## src/rtl/spi_reg_controller.sv

```systemverilog
// SPI mode-0 initiator issuing 16-bit register-write frames {write, addr[6:0], data[7:0]}, MSB first.
// Optional build macro SPI_CTRL_ADDR_CHECK_EN: writes to addresses above 7'h04 are rejected with an err pulse.
module spi_reg_controller #(
  parameter int unsigned CLK_DIV = 4
) (
  input  logic       clk,
  input  logic       rst_n,
  input  logic       req_valid,
  output logic       req_ready,
  input  logic       req_write,
  input  logic [6:0] req_addr,
  input  logic [7:0] req_data,
  output logic       sclk,
  output logic       copi,
  output logic       cs_n,
  output logic       busy,
  output logic       done,
  output logic       err
);

  typedef enum logic [2:0] {
    IDLE,
    SETUP,
    SHIFT,
    HOLD,
    GAP,
    REJECT
  } state_t;

  localparam logic [7:0] HALF_LAST = 8'(CLK_DIV - 1);

  state_t      state;
  logic [7:0]  half_cnt;
  logic [4:0]  bit_cnt;
  logic [15:0] shreg;
  logic        half_end;

  assign half_end = (half_cnt == HALF_LAST);

  always_ff @(posedge clk) begin
    if (!rst_n) begin
      state     <= IDLE;
      half_cnt  <= '0;
      bit_cnt   <= '0;
      shreg     <= '0;
      req_ready <= 1'b1;
      sclk      <= 1'b0;
      copi      <= 1'b0;
      cs_n      <= 1'b1;
      busy      <= 1'b0;
      done      <= 1'b0;
      err       <= 1'b0;
    end else begin
      done <= 1'b0;
      err  <= 1'b0;
      unique case (state)
        IDLE: begin
          if (req_valid && req_ready) begin
            req_ready <= 1'b0;
            busy      <= 1'b1;
            half_cnt  <= '0;
            bit_cnt   <= '0;
`ifdef SPI_CTRL_ADDR_CHECK_EN
            if (req_write && (req_addr > 7'h04)) begin
              state <= REJECT;
              err   <= 1'b1;
            end else
`endif
            begin
              state <= SETUP;
              cs_n  <= 1'b0;
              copi  <= req_write;
              shreg <= {req_write, req_addr, req_data};
            end
          end
        end

        SETUP: begin
          if (half_end) begin
            half_cnt <= '0;
            sclk     <= 1'b1;
            state    <= SHIFT;
          end else begin
            half_cnt <= half_cnt + 8'd1;
          end
        end

        // Each bit period: high half, then falling edge shifts the next bit out;
        // the low half of bit 15 ends the shift phase.
        SHIFT: begin
          if (half_end) begin
            half_cnt <= '0;
            if (sclk) begin
              sclk  <= 1'b0;
              copi  <= shreg[14];
              shreg <= {shreg[14:0], 1'b0};
            end else if (bit_cnt == 5'd15) begin
              state <= HOLD;
            end else begin
              sclk    <= 1'b1;
              bit_cnt <= bit_cnt + 5'd1;
            end
          end else begin
            half_cnt <= half_cnt + 8'd1;
          end
        end

        HOLD: begin
          if (half_end) begin
            half_cnt <= '0;
            bit_cnt  <= '0;
            cs_n     <= 1'b1;
            copi     <= 1'b0;
            done     <= 1'b1;
            state    <= GAP;
          end else begin
            half_cnt <= half_cnt + 8'd1;
          end
        end

        // Gap spans two half-periods; bit_cnt[0] marks the second so the
        // 8-bit half counter never has to reach 2*CLK_DIV.
        GAP: begin
          if (half_end) begin
            half_cnt <= '0;
            if (bit_cnt[0]) begin
              bit_cnt   <= '0;
              busy      <= 1'b0;
              req_ready <= 1'b1;
              state     <= IDLE;
            end else begin
              bit_cnt <= 5'd1;
            end
          end else begin
            half_cnt <= half_cnt + 8'd1;
          end
        end

        REJECT: begin
          busy      <= 1'b0;
          req_ready <= 1'b1;
          state     <= IDLE;
        end

        default: begin
          state     <= IDLE;
          req_ready <= 1'b1;
          busy      <= 1'b0;
          cs_n      <= 1'b1;
          sclk      <= 1'b0;
          copi      <= 1'b0;
        end
      endcase
    end
  end

endmodule

```

## config.mk

```make
export PLATFORM = asap7
export DESIGN_NAME = spi_reg_controller
export DESIGN_NICKNAME = d
export VERILOG_FILES = /design/src/rtl/spi_reg_controller.sv
export SDC_FILE = /design/constraint.sdc
export NUM_CORES = 1
export LEC_CHECK = 0
export BUFFER_PORTS_ARGS = -buffer_cell BUFx2_ASAP7_75t_R
export CORE_ASPECT_RATIO = 0.5
export CORE_UTILIZATION = 50
export CORNER = TC
export CTS_BUF_LIST = BUFx8_ASAP7_75t_R BUFx16f_ASAP7_75t_R
export CTS_CLUSTER_SIZE = 10
export DETAILED_ROUTE_END_ITERATION = 6
export GPL_TIMING_DRIVEN = 0
export PLACE_DENSITY = 0.72
export SLEW_MARGIN = 20
export SYNTH_ARGS = -nofsm -noshare
export SYNTH_HDL_FRONTEND = slang
export SYNTH_SLANG_ARGS = --single-unit
```

## constraint.sdc

```tcl
# times in ps, capacitances in fF
create_clock -name clk -period 380 [get_ports clk]
set_input_delay 0 -clock clk [delete_from_list [all_inputs] [get_ports clk]]
set_output_delay 0 -clock clk [all_outputs]
set_load 2 [all_outputs]
```

==> impl_metrics.yaml <==
logic_synthesis:
  synth_cells: 221
  synthesis.nets: 240
  async_reset_ff_share_pct: 0
  yosysWarningCount: 1
  synth_area_leaders: "DFFHQNx1 37%, AOI211x1 8.4%, OA211x2 8.4%, NAND2x1 7.5%, OA21x2 4.2%"
  synth_flop_cell: "DFFHQNx1"
  synth_cell_types: 28
  yosysTopAreaCellShare_pct: 37.09
  syn_area_sq_um: 29.09
  synthTopCellsByCount: "37 x DFFHQNx1, 25 x NAND2x1, 21 x OA211x2"
  seq_area_frac_synth_pct: 37.09
  yosysTopAreaCell: "DFFHQNx1"
  synthMostInstantiatedCell: "DFFHQNx1"
  ys_ff_latch: 37
  avgSynthCellArea_sq_um: 0.1316
critical_path:
  max_stage_delay_ps: 64
  critical_path.slowest_cell: "OR5x2"
  cp.arrival_ps: 381
  ff2ff_setup_slack_ps: 37
  regToRegStartpoint: "state[0]"
  crit_type: "flop to flop"
  reg2regPathDepth: 8
  crit_chain: "BUFx6f -> AND2x4 -> OA211x2 -> BUFx6f -> OR5x2 -> OR4x1 -> XOR2x2 -> AND2x4"
  crit_path_start_kind: "flop"
  required_ps: 417
  cp-end-kind: "flop"
  crit_path_max_fanout: 8
  reg2reg_to: "half_cnt[7]"
clocking:
  numCtsBuffers: 5
  cts_resized: 0
  clk_latency_ps: 48
  cts-root-buf: "BUFx8"
  holdBufCountCts: 18
  htree_num_levels: 2
  postCtsSetupRepairBufs: 0
  numClockSinks: 37
  cts_tree: "done"
  clk_path_buf_depth: 2
  clk_pin_slew_ps: 17
floorplanning:
  core_area_sq_um: 55.13
  ios: 26
  dieArea_sq_um: 94.53
  die_y_um: 7.393
  placementRows: 19
  die_w_um: 12.79
  initial_core_util_pct: 52.76
sta:
  worst-slew-pin-transition_ps: 79.20
  rsz0062_at_grt: "false"
  report.final.hold_viol_count: 0
  fmax_mhz: 2913
  setup_slack_ps: 36.77
  finalCritPeriodShare_pct: 90.32
  slew_headroom_pct: 75.25
  setup-tns-final_ps: 0
  fin_skew_ps: 2.114
  setup_viol: 0
  fin_crit_ps: 343.2
  drv_slew: 0
place:
  placed_cells: 282
  post-place-ws_ps: 38.27
  portBuffers: 23
  hpwl_um: 368
  gp_congestion: 0.5359
min_path:
  min_from: "req_write"
  hold_path.class: "primary input to flop"
  holdPathEnd: "copi"
  holdPathStages: 3
route:
  wl_um: 527
  drc_errors: 0
  drt_iter0_drc: 38
  vias: 2159
  final_antenna_net_count: 0
  drt_first_pass_iters: 4
  wl_per_cell_um: 1.711
  vias_per_cell: 7.010
cells_and_area:
  fillers: 290
  syn2layout_area_growth_pct: 18.80
  diodes: 0
  num-nets-final: 288
  final_cells: 308
  drive_above_1_share_pct: 42.22
global_route:
  grtUsagem4_pct: 2.643
  grt_pass1_vias: 2116
  grt_max_degree: 14
  grt_use_m2_pct: 16.59
  m3_usage_pct: 14.47
  grt_pass1_wl_um: 892
  grt_most_used_layer: "M2"
  grt_usage_pct: 7.264
  grt-ovfl-total: 0
job:
  maxCapViolations: 0
power:
  leakage_uw: 0.02991
  power_uw: 571.3
  powerDensity_nw_per_um2: 16530
  vdd_ir_drop_max_mv: 8.112
run_status:
  status: "finished, final reports clean"
[placed cells by master, fill, tap and decap left out, drive strengths merged, types with 2 or more instances in the layout]
cell,netlist,layout
BUF,16,63
DFFHQN,37,37
OR3,9,9
OAI21,6,6
AO21,8,8
OA21,12,12
AND5,2,2
OA211,21,21
AND4,5,5
OR4,2,2
AOI21,7,7
NAND2,25,25
AND3,12,12
NOR2,11,11
AOI211,14,14
XOR2,2,2
AND2,10,10
INV,17,19
[worst max-delay path: cells and delay by family (launching register included)]
family,cells,cell delay [ps]
xor+xnor,1,37
simple gates,4,153
flops,1,53
compound gates,1,38
buf+inv,2,47
[sequential cells by signal, indices dropped and copies added (netlist names)]
register / cells
bit_cnt: 5
busy: 1
copi: 1
cs_n: 1
done: 1
half_cnt: 8
req_ready: 1
sclk: 1
shreg: 15
state: 3
[worst max path at each step]
stage	from	end	cells past startpoint
final	state[0]	half_cnt[7]	8
after global routing	state[0]	half_cnt[7]	8
after CTS	state[0]	half_cnt[7]	8
after detailed placement	state[0]	half_cnt[7]	8
after global placement	state[0]	half_cnt[7]	8
after floorplan	state[0]	half_cnt[7]	8
[routing by layer]
metal | routed length [um] | vias up
M2 | 225 | 1170
M5 | 16 | 0
M7 | 0 | -
M4 | 42 | 22
M6 | 0 | 0
M3 | 243 | 90
M1 | - | 877
[cells by family (layout without fill, tap and decap cells)]
| family | count (synthesis) | count (layout) | share of synthesized area [%] |
|---|---|---|---|
| buffers and inverters | 33 | 82 | 7.168 |
| DFF | 37 | 37 | 37.09 |
| other | 1 | 1 | 0.1504 |
| AOI/OAI and AO/OA | 70 | 70 | 29.57 |
| xor gates and xnor gates | 2 | 2 | 1.103 |
| and+or+nand+nor | 78 | 78 | 24.91 |
[layout make-up]
| type | count | area, sq um | area share, % |
|---|---|---|---|
| Multi-Input combinational cell | 150 | 16.17 | 46.79 |
| Inverter | 17 | 0.7582 | 2.194 |
| Sequential cell | 37 | 10.79 | 31.22 |
| Buffer | 16 | 1.327 | 3.840 |
| Timing Repair Buffer | 41 | 2.989 | 8.650 |
| Tap cell | 38 | 1.108 | 3.207 |
| Clock inverter | 2 | 0.1750 | 0.5063 |
| Tie cell | 1 | 0.04374 | 0.1266 |
| Clock buffer | 6 | 1.196 | 3.460 |
[stage by stage]
step	cell area (sq um)	utilization, %	hold slack [ps]
6_report	34.55	62.68	5.123
5_1_grt	34.55	62.68	4.224
4_1_cts	34.55	62.68	4.597
3_5_place_dp	31.87	57.82	32.65
3_3_place_gp	31.87	57.82	34.17
2_1_floorplan	29.09	-	22.86
[where the power goes]
| part | internal (uW) | total [uW] | switching, uW |
|---|---|---|---|
| registers | 176 | 196 | 19.5 |
| logic | 122 | 264 | 142 |
| clock network | 65.4 | 112 | 46.2 |
| total | 363 | 571 | 208 |
No activity file was read; power rests on OpenSTA's default activity.
